### src/rtl/mips_ctrl_pkg.sv
// Shared encodings for the multicycle MIPS main control and ALU_Control.
// The addi path (states 10/11) is enabled by defining MC_ADDI_EN.
package mips_ctrl_pkg;

    localparam logic [5:0] OP_R    = 6'b000000;
    localparam logic [5:0] OP_J    = 6'b000010;
    localparam logic [5:0] OP_BEQ  = 6'b000100;
    localparam logic [5:0] OP_ADDI = 6'b001000;
    localparam logic [5:0] OP_LW   = 6'b100011;
    localparam logic [5:0] OP_SW   = 6'b101011;

    localparam logic [1:0] ALU_ADD   = 2'b00;
    localparam logic [1:0] ALU_SUB   = 2'b01;
    localparam logic [1:0] ALU_FUNCT = 2'b10;

    localparam logic [1:0] SRCB_REG    = 2'b00;
    localparam logic [1:0] SRCB_FOUR   = 2'b01;
    localparam logic [1:0] SRCB_IMM    = 2'b10;
    localparam logic [1:0] SRCB_IMM_SH = 2'b11;

    localparam logic [1:0] PCSRC_ALU    = 2'b00;
    localparam logic [1:0] PCSRC_ALUOUT = 2'b01;
    localparam logic [1:0] PCSRC_JUMP   = 2'b10;

    typedef enum logic [3:0] {
        S_FETCH     = 4'd0,
        S_DECODE    = 4'd1,
        S_MEM_ADDR  = 4'd2,
        S_MEM_READ  = 4'd3,
        S_MEM_WB    = 4'd4,
        S_MEM_WRITE = 4'd5,
        S_EXECUTE   = 4'd6,
        S_R_WB      = 4'd7,
        S_BRANCH    = 4'd8,
        S_JUMP      = 4'd9,
        S_ADDI_EXEC = 4'd10,
        S_ADDI_WB   = 4'd11
    } state_t;

    typedef struct packed {
        logic       pc_write;
        logic       pc_write_cond;
        logic       iord;
        logic       mem_read;
        logic       mem_write;
        logic       ir_write;
        logic       mem_to_reg;
        logic       reg_dst;
        logic       reg_write;
        logic       alu_src_a;
        logic [1:0] alu_src_b;
        logic [1:0] alu_op;
        logic [1:0] pc_source;
        logic       instr_done;
    } ctrl_t;

endpackage

### src/rtl/mc_output_decode.sv
// Moore output decode: state -> datapath control word. Define MC_ADDI_EN
// to give states 10/11 their addi meaning; otherwise they decode to all zeros.
module mc_output_decode
    import mips_ctrl_pkg::*;
(
    input  state_t state,
    output ctrl_t  ctrl
);

    always_comb begin
        ctrl = '0;
        case (state)
            S_FETCH: begin
                ctrl.mem_read  = 1'b1;
                ctrl.ir_write  = 1'b1;
                ctrl.pc_write  = 1'b1;
                ctrl.alu_src_b = SRCB_FOUR;
                ctrl.alu_op    = ALU_ADD;
                ctrl.pc_source = PCSRC_ALU;
            end
            S_DECODE: begin
                ctrl.alu_src_b = SRCB_IMM_SH;
                ctrl.alu_op    = ALU_ADD;
            end
            S_MEM_ADDR: begin
                ctrl.alu_src_a = 1'b1;
                ctrl.alu_src_b = SRCB_IMM;
                ctrl.alu_op    = ALU_ADD;
            end
            S_MEM_READ: begin
                ctrl.mem_read = 1'b1;
                ctrl.iord     = 1'b1;
            end
            S_MEM_WB: begin
                ctrl.reg_write  = 1'b1;
                ctrl.mem_to_reg = 1'b1;
                ctrl.instr_done = 1'b1;
            end
            S_MEM_WRITE: begin
                ctrl.mem_write  = 1'b1;
                ctrl.iord       = 1'b1;
                ctrl.instr_done = 1'b1;
            end
            S_EXECUTE: begin
                ctrl.alu_src_a = 1'b1;
                ctrl.alu_src_b = SRCB_REG;
                ctrl.alu_op    = ALU_FUNCT;
            end
            S_R_WB: begin
                ctrl.reg_write  = 1'b1;
                ctrl.reg_dst    = 1'b1;
                ctrl.instr_done = 1'b1;
            end
            S_BRANCH: begin
                ctrl.alu_src_a     = 1'b1;
                ctrl.alu_src_b     = SRCB_REG;
                ctrl.alu_op        = ALU_SUB;
                ctrl.pc_write_cond = 1'b1;
                ctrl.pc_source     = PCSRC_ALUOUT;
                ctrl.instr_done    = 1'b1;
            end
            S_JUMP: begin
                ctrl.pc_write   = 1'b1;
                ctrl.pc_source  = PCSRC_JUMP;
                ctrl.instr_done = 1'b1;
            end
`ifdef MC_ADDI_EN
            S_ADDI_EXEC: begin
                ctrl.alu_src_a = 1'b1;
                ctrl.alu_src_b = SRCB_IMM;
                ctrl.alu_op    = ALU_ADD;
            end
            S_ADDI_WB: begin
                ctrl.reg_write  = 1'b1;
                ctrl.instr_done = 1'b1;
            end
`endif
            default: ctrl = '0;
        endcase
    end

endmodule

### src/rtl/multicycle_main_control.sv
// Multicycle MIPS main-control FSM: state register, opcode-driven next state
// and reset gating of all outputs. Define MC_ADDI_EN to support addi.
module multicycle_main_control
    import mips_ctrl_pkg::*;
#(
    parameter int STATE_W = 4,
    parameter int OP_W    = 6
) (
    input  logic               clk,
    input  logic               reset,
    input  logic [OP_W-1:0]    Opcode,
    output logic               PCWrite,
    output logic               PCWriteCond,
    output logic               IorD,
    output logic               MemRead,
    output logic               MemWrite,
    output logic               IRWrite,
    output logic               MemtoReg,
    output logic               RegDst,
    output logic               RegWrite,
    output logic               ALUSrcA,
    output logic [1:0]         ALUSrcB,
    output logic [1:0]         ALU_Op,
    output logic [1:0]         PCSource,
    output logic               InstrDone,
    output logic               Illegal,
    output logic [STATE_W-1:0] State
);

    state_t state, state_nxt;
    ctrl_t  ctrl, ctrl_g;
    logic   illegal;

    always_ff @(posedge clk) begin
        if (reset) state <= S_FETCH;
        else       state <= state_nxt;
    end

    always_comb begin
        state_nxt = S_FETCH;
        illegal   = 1'b0;
        case (state)
            S_FETCH: state_nxt = S_DECODE;
            S_DECODE: begin
                if (Opcode == OP_W'(OP_LW) || Opcode == OP_W'(OP_SW)) state_nxt = S_MEM_ADDR;
                else if (Opcode == OP_W'(OP_R))   state_nxt = S_EXECUTE;
                else if (Opcode == OP_W'(OP_BEQ)) state_nxt = S_BRANCH;
                else if (Opcode == OP_W'(OP_J))   state_nxt = S_JUMP;
`ifdef MC_ADDI_EN
                else if (Opcode == OP_W'(OP_ADDI)) state_nxt = S_ADDI_EXEC;
`endif
                else illegal = 1'b1;
            end
            // A non-memory opcode here can only mean IR was disturbed; abandon safely.
            S_MEM_ADDR: begin
                if (Opcode == OP_W'(OP_SW))      state_nxt = S_MEM_WRITE;
                else if (Opcode == OP_W'(OP_LW)) state_nxt = S_MEM_READ;
                else                             state_nxt = S_FETCH;
            end
            S_MEM_READ: state_nxt = S_MEM_WB;
            S_EXECUTE:  state_nxt = S_R_WB;
`ifdef MC_ADDI_EN
            S_ADDI_EXEC: state_nxt = S_ADDI_WB;
`endif
            default: state_nxt = S_FETCH;
        endcase
    end

    mc_output_decode u_decode (
        .state (state),
        .ctrl  (ctrl)
    );

    // Gate combinationally so no strobe escapes during the reset cycle itself.
    assign ctrl_g = reset ? '0 : ctrl;

    assign PCWrite     = ctrl_g.pc_write;
    assign PCWriteCond = ctrl_g.pc_write_cond;
    assign IorD        = ctrl_g.iord;
    assign MemRead     = ctrl_g.mem_read;
    assign MemWrite    = ctrl_g.mem_write;
    assign IRWrite     = ctrl_g.ir_write;
    assign MemtoReg    = ctrl_g.mem_to_reg;
    assign RegDst      = ctrl_g.reg_dst;
    assign RegWrite    = ctrl_g.reg_write;
    assign ALUSrcA     = ctrl_g.alu_src_a;
    assign ALUSrcB     = ctrl_g.alu_src_b;
    assign ALU_Op      = ctrl_g.alu_op;
    assign PCSource    = ctrl_g.pc_source;
    assign InstrDone   = ctrl_g.instr_done;
    assign Illegal     = illegal & ~reset;
    assign State       = reset ? '0 : STATE_W'(state);

endmodule
### config.mk
export PLATFORM = ihp-sg13g2
export DESIGN_NAME = multicycle_main_control
export DESIGN_NICKNAME = d
export VERILOG_FILES = /design/src/rtl/mips_ctrl_pkg.sv /design/src/rtl/mc_output_decode.sv /design/src/rtl/multicycle_main_control.sv
export SDC_FILE = /design/constraint.sdc
export NUM_CORES = 1
export LEC_CHECK = 0
export ABC_AREA = 1
export BUFFER_PORTS_ARGS = -buffer_cell sg13g2_buf_2
export CORE_AREA = 18 18 81 84
export DETAILED_ROUTE_END_ITERATION = 16
export DIE_AREA = 0 0 99 102
export PLACE_DENSITY = 0.42
export SYNTH_ARGS = -nofsm -noshare
export SYNTH_HDL_FRONTEND = slang
export SYNTH_SLANG_ARGS = --single-unit
### constraint.sdc
create_clock -name clk -period 0.8 [get_ports clk]
set_input_delay 0.04 -clock clk [delete_from_list [all_inputs] [get_ports clk]]
set_output_delay 0.04 -clock clk [all_outputs]
set_load 0.02 [all_outputs]
==> summary.txt, run 1 <==
Critical path
  – Most frequent CP cell: buf_2
  – Worst setup EP type: output pin
  – Slowest-stage cell, CP: dfrbpq_2
  – Crit Path Max Fanout: 3
  – Worst path max stage delay: 0.21 ns
  – Reg2reg setup slack: -0.07 ns
  – CP arrival: 0.85 ns
  – Reg2Reg Depth: 6
  – CP Launch Type: register
  – WS Path Type: register to output pin
  – Critical Path RT: 0.76 ns
  – RR Endpoint: state[3]
  – Critical path, cell by cell: inv_4 > nor2_2 > nand3_1 > buf_2 > o21ai_1 > buf_2
  – Reg-to-reg startpoint: state[3]

STA
  – Final hold vios: 0
  – Slew headroom: 94.7%
  – Max-fanout violation count: 0
  – RSZ-0062 raised after global routing: yes
  – Period Utilization, post-route: 112%
  – Setup TNS: -0.866 ns
  – Slew @ Worst Pin: 0.133 ns
  – Final setup skew: 0.00809 ns
  – Final setup viols: 17
  – Min Tclk post-route: 0.892 ns
  – Fin. max-slew vios: 0
  – Max Fclk: 1.12 GHz
  – Final worst slack: -0.0921 ns

Detailed routing
  – Antenna-violating nets left: 0
  – First-pass DRT Iterations: 3
  – Top routing layer used: Metal4
  – Routed wl Metal4: 6 um
  – Metal3 Wirelength: 1.18 mm
  – DRC: 0
  – DR vias/cell: 4.44
  – Total wire length: 2.69 mm
  – Drt wl/cell: 17.4 um
  – WL Metal2: 1.50 mm
  – Via count: 684
  – Initial detailed-routing violation count: 28

GRT
  – GRT Total Usage: 3.81%
  – Initial antenna violation count: 0
  – Largest net degree at the start of global routing: 7
  – Remaining global-route overflow: 0
  – Vias in the first global route: 740
  – Global-route wire length before repair: 4.26 mm

Yosys
  – Ys flop type: dfrbpq_1
  – Seq/Total Area, Yosys: 21.4%
  – Synthesized cell area: 916 um^2
  – Mux contribution to synthesized area: 0%
  – Post-synthesis cell type with the largest combined area: dfrbpq_1
  – Main combinational cell family by area after synthesis: simple AND/OR/NAND/NOR gates
  – Mapped Cells: 89
  – Simple-gate portion of the synthesized area: 56.8%
  – Post-synthesis compound-gate area fraction: 10.1%
  – Synth top area share: 21.4%
  – FF+latch count, synth: 4
  – Yosys cell types: 21
  – Synth area leaders: dfrbpq_1, nor2_1, nor2_2, nand2_1, inv_1
  – XOR/XNOR share of the synthesized area: 0%
  – Mean post-synth cell area: 10.3 um^2
  – YS warnings: 1

Floorplanning
  – Die area: 10100 um^2
  – Site Rows: 17
  – Die X: 99 um
  – I/O pin count: 30
  – Core ar.: 4010 um^2
  – # Taps: 0
  – Die height: 102 um
  – Starting Density: 22.9%

Place
  – Pre-CTS WS: -0.0368 ns
  – Placed cells: 136
  – Final HPWL from detailed placement: 2.18 mm
  – Final GP Congestion: 0.487
  – Placed Area: 1320 um^2
  – PortBufs: 29

Clock tree
  – H-tree depth: 1
  – Clock latency at the later pin of the worst-skew pair: 0.15 ns
  – CTS tree: done
  – Clk sink count: 4
  – Max clock buf depth: 2
  – Hold buffers post-CTS: 0
  – TritonCTS buffer count: 3
  – Root Driver: buf_2
  – CTS clk-pin slew, worst paths: 0.03 ns

Run status
  – Failing checks: setup timing
  – Outcome: finished with violations

Finish
  – Top Registers: state (4)
  – Nets: 163
  – Fin cells: 154
  – Ant diodes: 0
  – Area Growth Syn to Fin: 84.4%
  – Commonest non-fill, non-tap cells in the layout: buf_2, buf_1, nor2_2
  – Layout cell share with drive strength beyond 1: 57.8%
  – Most common cell after layout, fill and taps aside: buf_2
  – Max reg flops: 4
  – Top reg by flops: state
  – Final instance area: 1690 um^2

Power and ir drop
  – Peak VDD IR: 2.12 mV
  – P per Cell Area: 353 nW/um^2
  – Leakage: 0.156 uW

Min path
  – WHS Path Cells: 4
  – Min-delay worst type: input pin to register
  – Hold worst-path end: state[3]
  – Hold wc startpoint: Opcode[4]

Flow run
  – Max_cap viols: 0
[synthesized netlist by cell type, types with 2 or more instances]
| library cell | count |
|---|---|
| nor2b_1 | 5 |
| nand2_1 | 13 |
| nand2_2 | 5 |
| nor2_1 | 20 |
| nand3_1 | 4 |
| nor2_2 | 9 |
| o21ai_1 | 3 |
| buf_1 | 2 |
| a21oi_1 | 3 |
| dfrbpq_1 | 4 |
| inv_1 | 11 |
[layout make-up]
cell class                 instances  area (um^2)
multi-input combinational         69          679
clock buffer                       4         34.5
tie                                4         29.0
sequential                         4          203
fill                             276         2320
inverter                          13          103
timing repair buffer              60          640
[per-layer routing]
layer	vias up	global-route usage (%)
Metal1	397	-
Metal2	283	9.64
Metal3	4	5.95
Metal4	0	0
Metal5	-	0
[through the flow]
| stage | hold slack (ns) | power (uW) | util [%] |
|---|---|---|---|
| after global routing | 0.198 | 628 | 42.1 |
| after floorplan | 0.118 | 352 | - |
| final | 0.162 | 596 | 42.1 |
| after global placement | 0.305 | 409 | 32.9 |
| after CTS | 0.146 | 573 | 38.6 |
| after detailed placement | 0.294 | 410 | 32.9 |
[critical path, delay by kind of cell (launching register included)]
kind / cells / cell delay, ns
buffers and inverters: 3 / 0.27
DFF: 1 / 0.21
and+or+nand+nor: 2 / 0.16
AOI/OAI and AO/OA: 1 / 0.08
[how the worst max path moves through the flow]
stage          depth (start not counted)       end     start
2_1_floorplan                          5   ALUSrcA  state[3]
3_3_place_gp                           7  state[2]  state[1]
3_5_place_dp                           6  state[2]  state[0]
4_1_cts                                6   Illegal  state[3]
5_1_grt                                6   Illegal  state[3]
6_report                               6   PCWrite  state[3]
[logic make-up after synthesis]
group / Yosys count
AOI/OAI and AO/OA: 9
buffers and inverters: 15
other: 1
and+or+nand+nor: 60
DFF: 4
[power by group]
group / internal, uW / total [uW] / switching (uW)
clock: 87.4 / 150 / 62.3
sequential: 278 / 283 / 5.21
combinational: 78.4 / 163 / 84.4
total: 444 / 596 / 152
[what timing repair did]
item / CTS / global route
gates cloned: 0 / 0
setup buffers: 11 / 6
resized for setup: 20 / 25
pin swaps: 9 / 11
setup endpoints to repair: 18 / 22
No activity file was read; power rests on OpenSTA's default activity.
==> run 2: changes to the inputs <==
--- a/config.mk
+++ b/config.mk
@@ -11,6 +11,7 @@
 export DETAILED_ROUTE_END_ITERATION = 16
 export DIE_AREA = 0 0 99 102
 export PLACE_DENSITY = 0.42
+export SKIP_CTS_REPAIR_TIMING = 1
 export SYNTH_ARGS = -nofsm -noshare
 export SYNTH_HDL_FRONTEND = slang
 export SYNTH_SLANG_ARGS = --single-unit
==> summary.txt, run 2 (synthesized netlist as in run 1, its figures left out) <==
STA
  – Period Utilization, post-route: 115% (was 112%)
  – Max-fanout violation count: 0 (unchanged)
  – Final setup viols: 18 (was 17)
  – Final setup skew: 0.00731 ns (was 0.00809 ns)
  – Slew @ Worst Pin: 0.132 ns (was 0.133 ns)
  – Fin. max-slew vios: 0 (unchanged)
  – Fin Hold WS: 0.160 ns (was 0.162 ns)
  – Min Tclk post-route: 0.918 ns (was 0.892 ns)
  – Slew headroom: 94.8% (was 94.7%)
  – Final worst slack: -0.118 ns (was -0.0921 ns)
  – Max Fclk: 1.09 GHz (was 1.12 GHz)
  – Final hold vios: 0 (unchanged)
  – RSZ-0062 raised after global routing: yes (unchanged)

Critical path
  – CP Launch Type: register (unchanged)
  – RR Endpoint: state[2] (was state[3])
  – Worst setup EP type: output pin (unchanged)
  – Reg2reg setup slack: -0.04 ns (was -0.07 ns)
  – Reg2Reg Depth: 8 (was 6)
  – Crit Path Max Fanout: 3 (unchanged)
  – Reg-to-reg startpoint: state[0] (was state[3])
  – WS Path Type: register to output pin (unchanged)
  – Critical Path RT: 0.76 ns (about the same)
  – CP arrival: 0.88 ns (was 0.85 ns)

Finish
  – Multi-input logic area: 679 um^2 (unchanged)
  – Area Growth Syn to Fin: 82.2% (was 84.4%)
  – Ant diodes: 0 (unchanged)
  – Max reg flops: 4 (unchanged)
  – Register area: 203 um^2 (unchanged)
  – Top reg by flops: state (unchanged)
  – Nets: 162 (was 163)
  – Commonest non-fill, non-tap cells in the layout: buf_2, buf_1, nor2_2 (unchanged)
  – Most common cell after layout, fill and taps aside: buf_2 (unchanged)
  – Fillers: 277 (was 276)
  – Top Registers: state (4) (unchanged)
  – Layout cell share with drive strength beyond 1: 56.2% (was 57.8%)

Floorplanning
  – Core ar.: 4010 um^2 (unchanged)
  – Starting Density: 22.9% (unchanged)
  – I/O pin count: 30 (unchanged)
  – Site Rows: 17 (unchanged)
  – Die area: 10100 um^2 (unchanged)
  – Die X: 99 um (unchanged)
  – # Taps: 0 (unchanged)
  – Die height: 102 um (unchanged)

GRT
  – Initial antenna violation count: 0 (unchanged)
  – Largest net degree at the start of global routing: 7 (unchanged)
  – Global-route wire length before repair: 3.94 mm (was 4.26 mm)
  – GRT Total Usage: 3.56% (was 3.81%)
  – Vias in the first global route: 697 (was 740)
  – Remaining global-route overflow: 0 (unchanged)

Power and ir drop
  – P per Cell Area: 356 nW/um^2 (was 353 nW/um^2)
  – Leakage: 0.157 uW (was 0.156 uW)
  – P_sw: 151 uW (was 152 uW)
  – Seq pwr share: 47.7% (was 47.5%)
  – Int Pwr: 443 uW (was 444 uW)
  – Peak VDD IR: 2.61 mV (was 2.12 mV)
  – Tot Pwr: 595 uW (was 596 uW)
  – Clk network pwr share: 25.2% (about the same)
  – Switching Fraction: 25.5% (about the same)
  – Logic pwr share: 27.1% (was 27.3%)

Run status
  – Failing checks: setup timing (unchanged)
  – Outcome: finished with violations (unchanged)

Min path
  – Min-delay worst type: input pin to register (unchanged)
  – Hold worst-path end: state[3] (unchanged)
  – WHS Path Cells: 4 (unchanged)
  – Hold wc startpoint: Opcode[4] (unchanged)

Clock tree
  – Root Driver: buf_2 (unchanged)
  – CTS clk-pin slew, worst paths: 0.03 ns (about the same)
  – CTS tree: done (unchanged)
  – H-tree depth: 1 (unchanged)
  – Max clock buf depth: 2 (unchanged)
  – Clock latency at the later pin of the worst-skew pair: 0.15 ns (about the same)
  – Clk sink count: 4 (unchanged)
  – TritonCTS buffer count: 3 (unchanged)

Place
  – Pre-CTS WS: -0.0368 ns (unchanged)
  – PortBufs: 29 (unchanged)
  – Final GP Congestion: 0.487 (unchanged)
  – Final HPWL from detailed placement: 2.18 mm (unchanged)

Detailed routing
  – DR vias/cell: 4.50 (was 4.44)
  – Via count: 688 (was 684)
  – DRC: 0 (unchanged)
  – Drt wl/cell: 17.4 um (about the same)
  – Initial detailed-routing violation count: 31 (was 28)
  – First-pass DRT Iterations: 4 (was 3)
  – Antenna-violating nets left: 0 (unchanged)
  – Total wire length: 2.66 mm (was 2.69 mm)

Flow run
  – Max_cap viols: 0 (unchanged)
==> run 2: changes by cell type in the layout (fill, tap and decap cells not counted) <==
| cell | change |
|---|---|
| buf_1 | +2 |
| buf_2 | -3 |
| inv_2 | +2 |
| inv_4 | -2 |
==> run 2: cell type report <==
class / instances / area share (%)
tie cells: 4 / 1.74
flip-flops and latches: 4 / 12.2
multi-input cells: 69 / 40.7
repair buffers: 59 / 37.6
clock buffers: 4 / 2.07
inverters: 13 / 5.76
==> run 2: per-layer routing <==
| metal | vias to the layer above | wire [um] | global-route usage, % |
|---|---|---|---|
| Metal5 | - | 0 | 0 |
| Metal4 | 0 | 2 | 0 |
| Metal3 | 2 | 1200 | 5.80 |
| Metal2 | 292 | 1460 | 8.70 |
| Metal1 | 394 | - | - |
==> run 2: how the worst max path moves through the flow <==
stage,to,start
after floorplan,ALUSrcA,state[3]
after global placement,state[2],state[1]
after detailed placement,state[2],state[0]
after CTS,Illegal,state[0]
after global routing,Illegal,state[3]
final,PCWrite,state[3]
==> run 2: per-stage QoR <==
step	utilization (%)	area, um^2	cells	TNS [ns]
after floorplan	-	947	92	-0.191
after global placement	32.9	1320	136	-0.0504
after detailed placement	32.9	1320	136	-0.0368
after CTS	33.8	1350	140	-1.80
after global routing	41.6	1670	153	-2.50
final	41.6	1670	153	-1.13
==> run 2: worst max-delay path, cell delays in order (launching register included) <==
cell,delay [ns]
dfrbpq_2,0.20
inv_2,0.04
nor2_2,0.07
nand3_1,0.11
buf_2,0.12
o21ai_1,0.08
buf_2,0.12
==> run 2: power by group through the flow <==
stage	Combinational (uW)	Clock, uW	Sequential [uW]
after floorplan	67.1	0	285
after global placement	124	0	284
after detailed placement	125	0	285
after CTS	126	155	282
after global routing	177	167	284
final	161	150	284
==> run 3: changes to the inputs <==
--- a/config.mk
+++ b/config.mk
@@ -15,3 +15,4 @@
 export SYNTH_ARGS = -nofsm -noshare
 export SYNTH_HDL_FRONTEND = slang
 export SYNTH_SLANG_ARGS = --single-unit
+export TNS_END_PERCENT = 20
==> summary.txt, run 3 (synthesized netlist as in run 1, its figures left out) <==
Run status
  – Outcome: finished with violations (unchanged)
  – Failing checks: setup timing (unchanged)

Power and ir drop
  – P per Cell Area: 389 nW/um^2 (was 356 nW/um^2)
  – Tot Pwr: 567 uW (was 595 uW)
  – Switching Fraction: 24.9% (was 25.5%)
  – Seq pwr share: 49.9% (was 47.7%)
  – Int Pwr: 426 uW (was 443 uW)
  – Logic pwr share: 24.4% (was 27.1%)
  – Peak VDD IR: 2.58 mV (was 2.61 mV)
  – P_sw: 141 uW (was 151 uW)
  – Leakage: 0.162 uW (was 0.157 uW)
  – Clk network pwr share: 25.7% (was 25.2%)

Critical path
  – CP Launch Type: register (unchanged)
  – Crit Path Max Fanout: 3 (unchanged)
  – Reg2Reg Depth: 7 (was 8)
  – RR Endpoint: state[2] (unchanged)
  – CP arrival: 0.86 ns (was 0.88 ns)
  – Critical Path RT: 0.76 ns (about the same)
  – Critical Path Sink: PCWrite (unchanged)
  – Reg2reg setup slack: 0.01 ns (was -0.04 ns)
  – Critical Path Start: state[3] (unchanged)
  – Worst setup EP type: output pin (unchanged)
  – WS Path Type: register to output pin (unchanged)
  – Reg-to-reg startpoint: state[0] (unchanged)

STA
  – Max-fanout violation count: 0 (unchanged)
  – Min Tclk post-route: 0.904 ns (was 0.918 ns)
  – Slew headroom: 95.1% (was 94.8%)
  – Fin Hold WS: 0.163 ns (was 0.160 ns)
  – Final worst slack: -0.104 ns (was -0.118 ns)
  – Final setup skew: 0.00958 ns (was 0.00731 ns)
  – Final hold vios: 0 (unchanged)
  – Max Fclk: 1.11 GHz (was 1.09 GHz)
  – Slew @ Worst Pin: 0.124 ns (was 0.132 ns)
  – RSZ-0062 raised after global routing: yes (unchanged)
  – Setup TNS: -0.871 ns (was -1.13 ns)
  – Final setup viols: 15 (was 18)
  – Fin. max-slew vios: 0 (unchanged)
  – Period Utilization, post-route: 113% (was 115%)

Finish
  – Multi-input logic area: 650 um^2 (was 679 um^2)
  – Register area: 203 um^2 (unchanged)
  – Top reg by flops: state (unchanged)
  – Commonest non-fill, non-tap cells in the layout: buf_2, buf_1, nor2_1 (was buf_2, buf_1, nor2_2)
  – Fin cells: 145 (was 153)
  – Final core occ: 36.3% (was 41.6%)
  – Top Registers: state (4) (unchanged)
  – Ant diodes: 0 (unchanged)
  – Area Growth Syn to Fin: 59.0% (was 82.2%)
  – Nets: 154 (was 162)
  – Fillers: 295 (was 277)
  – Layout cell share with drive strength beyond 1: 51.0% (was 56.2%)
  – Max reg flops: 4 (unchanged)
  – Most common cell after layout, fill and taps aside: buf_2 (unchanged)

Flow run
  – Max_cap viols: 0 (unchanged)

GRT
  – Largest net degree at the start of global routing: 7 (unchanged)
  – GRT Total Usage: 3.46% (was 3.56%)
  – Global-route wire length before repair: 3.91 mm (was 3.94 mm)
  – Remaining global-route overflow: 0 (unchanged)
  – Vias in the first global route: 672 (was 697)
  – Initial antenna violation count: 0 (unchanged)

Floorplanning
  – Site Rows: 17 (unchanged)
  – Starting Density: 22.9% (unchanged)
  – Die area: 10100 um^2 (unchanged)
  – Core ar.: 4010 um^2 (unchanged)
  – Die X: 99 um (unchanged)
  – Die height: 102 um (unchanged)
  – # Taps: 0 (unchanged)
  – I/O pin count: 30 (unchanged)

Detailed routing
  – DR vias/cell: 4.64 (was 4.50)
  – DRC: 0 (unchanged)
  – Initial detailed-routing violation count: 28 (was 31)
  – Drt wl/cell: 17.5 um (was 17.4 um)
  – Via count: 673 (was 688)
  – First-pass DRT Iterations: 4 (unchanged)
  – Total wire length: 2.54 mm (was 2.66 mm)
  – Antenna-violating nets left: 0 (unchanged)

Place
  – Placed cells: 133 (was 136)
  – Final HPWL from detailed placement: 2.16 mm (was 2.18 mm)
  – Final GP Congestion: 0.492 (was 0.487)
  – PortBufs: 29 (unchanged)

Clock tree
  – CTS tree: done (unchanged)
  – Clock latency at the later pin of the worst-skew pair: 0.14 ns (was 0.15 ns)
  – TritonCTS buffer count: 3 (unchanged)
  – Clk sink count: 4 (unchanged)
  – H-tree depth: 1 (unchanged)
  – Max clock buf depth: 2 (unchanged)
  – Root Driver: buf_2 (unchanged)
  – CTS clk-pin slew, worst paths: 0.03 ns (about the same)

Min path
  – Min-delay worst type: input pin to register (unchanged)
  – Hold wc startpoint: Opcode[4] (unchanged)
run 3: worst max-delay path, cell delays in order (launching register included):
cell and delay (ns):
dfrbpq_2 0.20, inv_2 0.04, nor2_2 0.06, nand3_1 0.12
buf_2 0.12, o21ai_1 0.08, buf_2 0.12
run 3: power by group through the flow:
| stage | Combinational, uW | Clock, uW | Sequential, uW |
|---|---|---|---|
| finish | 138 | 146 | 283 |
| global route | 154 | 155 | 283 |
| CTS | 124 | 149 | 282 |
| detailed placement | 123 | 0 | 285 |
| global placement | 123 | 0 | 284 |
| floorplan | 66.1 | 0 | 285 |
run 3: routing by layer:
metal	vias to the layer above	routed length, um	global-route usage [%]
Metal5	-	0	0
Metal1	378	-	-
Metal4	0	22	0
Metal3	5	1140	5.17
Metal2	290	1380	9.07
run 3: layout make-up:
cell class	instances	share of cell area, %
Sequential cell	4	13.9
Inverter	13	6.35
Multi-Input combinational cell	69	44.6
Tie cell	4	1.99
Timing Repair Buffer	51	30.8
Clock buffer	4	2.37
run 3: metrics by stage:
stage | worst slack (ns) | instance area, um^2
2_1_floorplan | -0.0680 | 940
4_1_cts | -0.155 | 1330
3_3_place_gp | -0.0219 | 1290
6_report | -0.104 | 1460
5_1_grt | -0.191 | 1460
3_5_place_dp | -0.00286 | 1290
run 3: worst min-delay path by stage:
| stage | cells after the start | end |
|---|---|---|
| final | 4 | state[3] |
| after floorplan | 1 | State[3] |
| after CTS | 4 | state[3] |
| after global routing | 4 | state[3] |
| after detailed placement | 4 | state[3] |
| after global placement | 4 | state[3] |
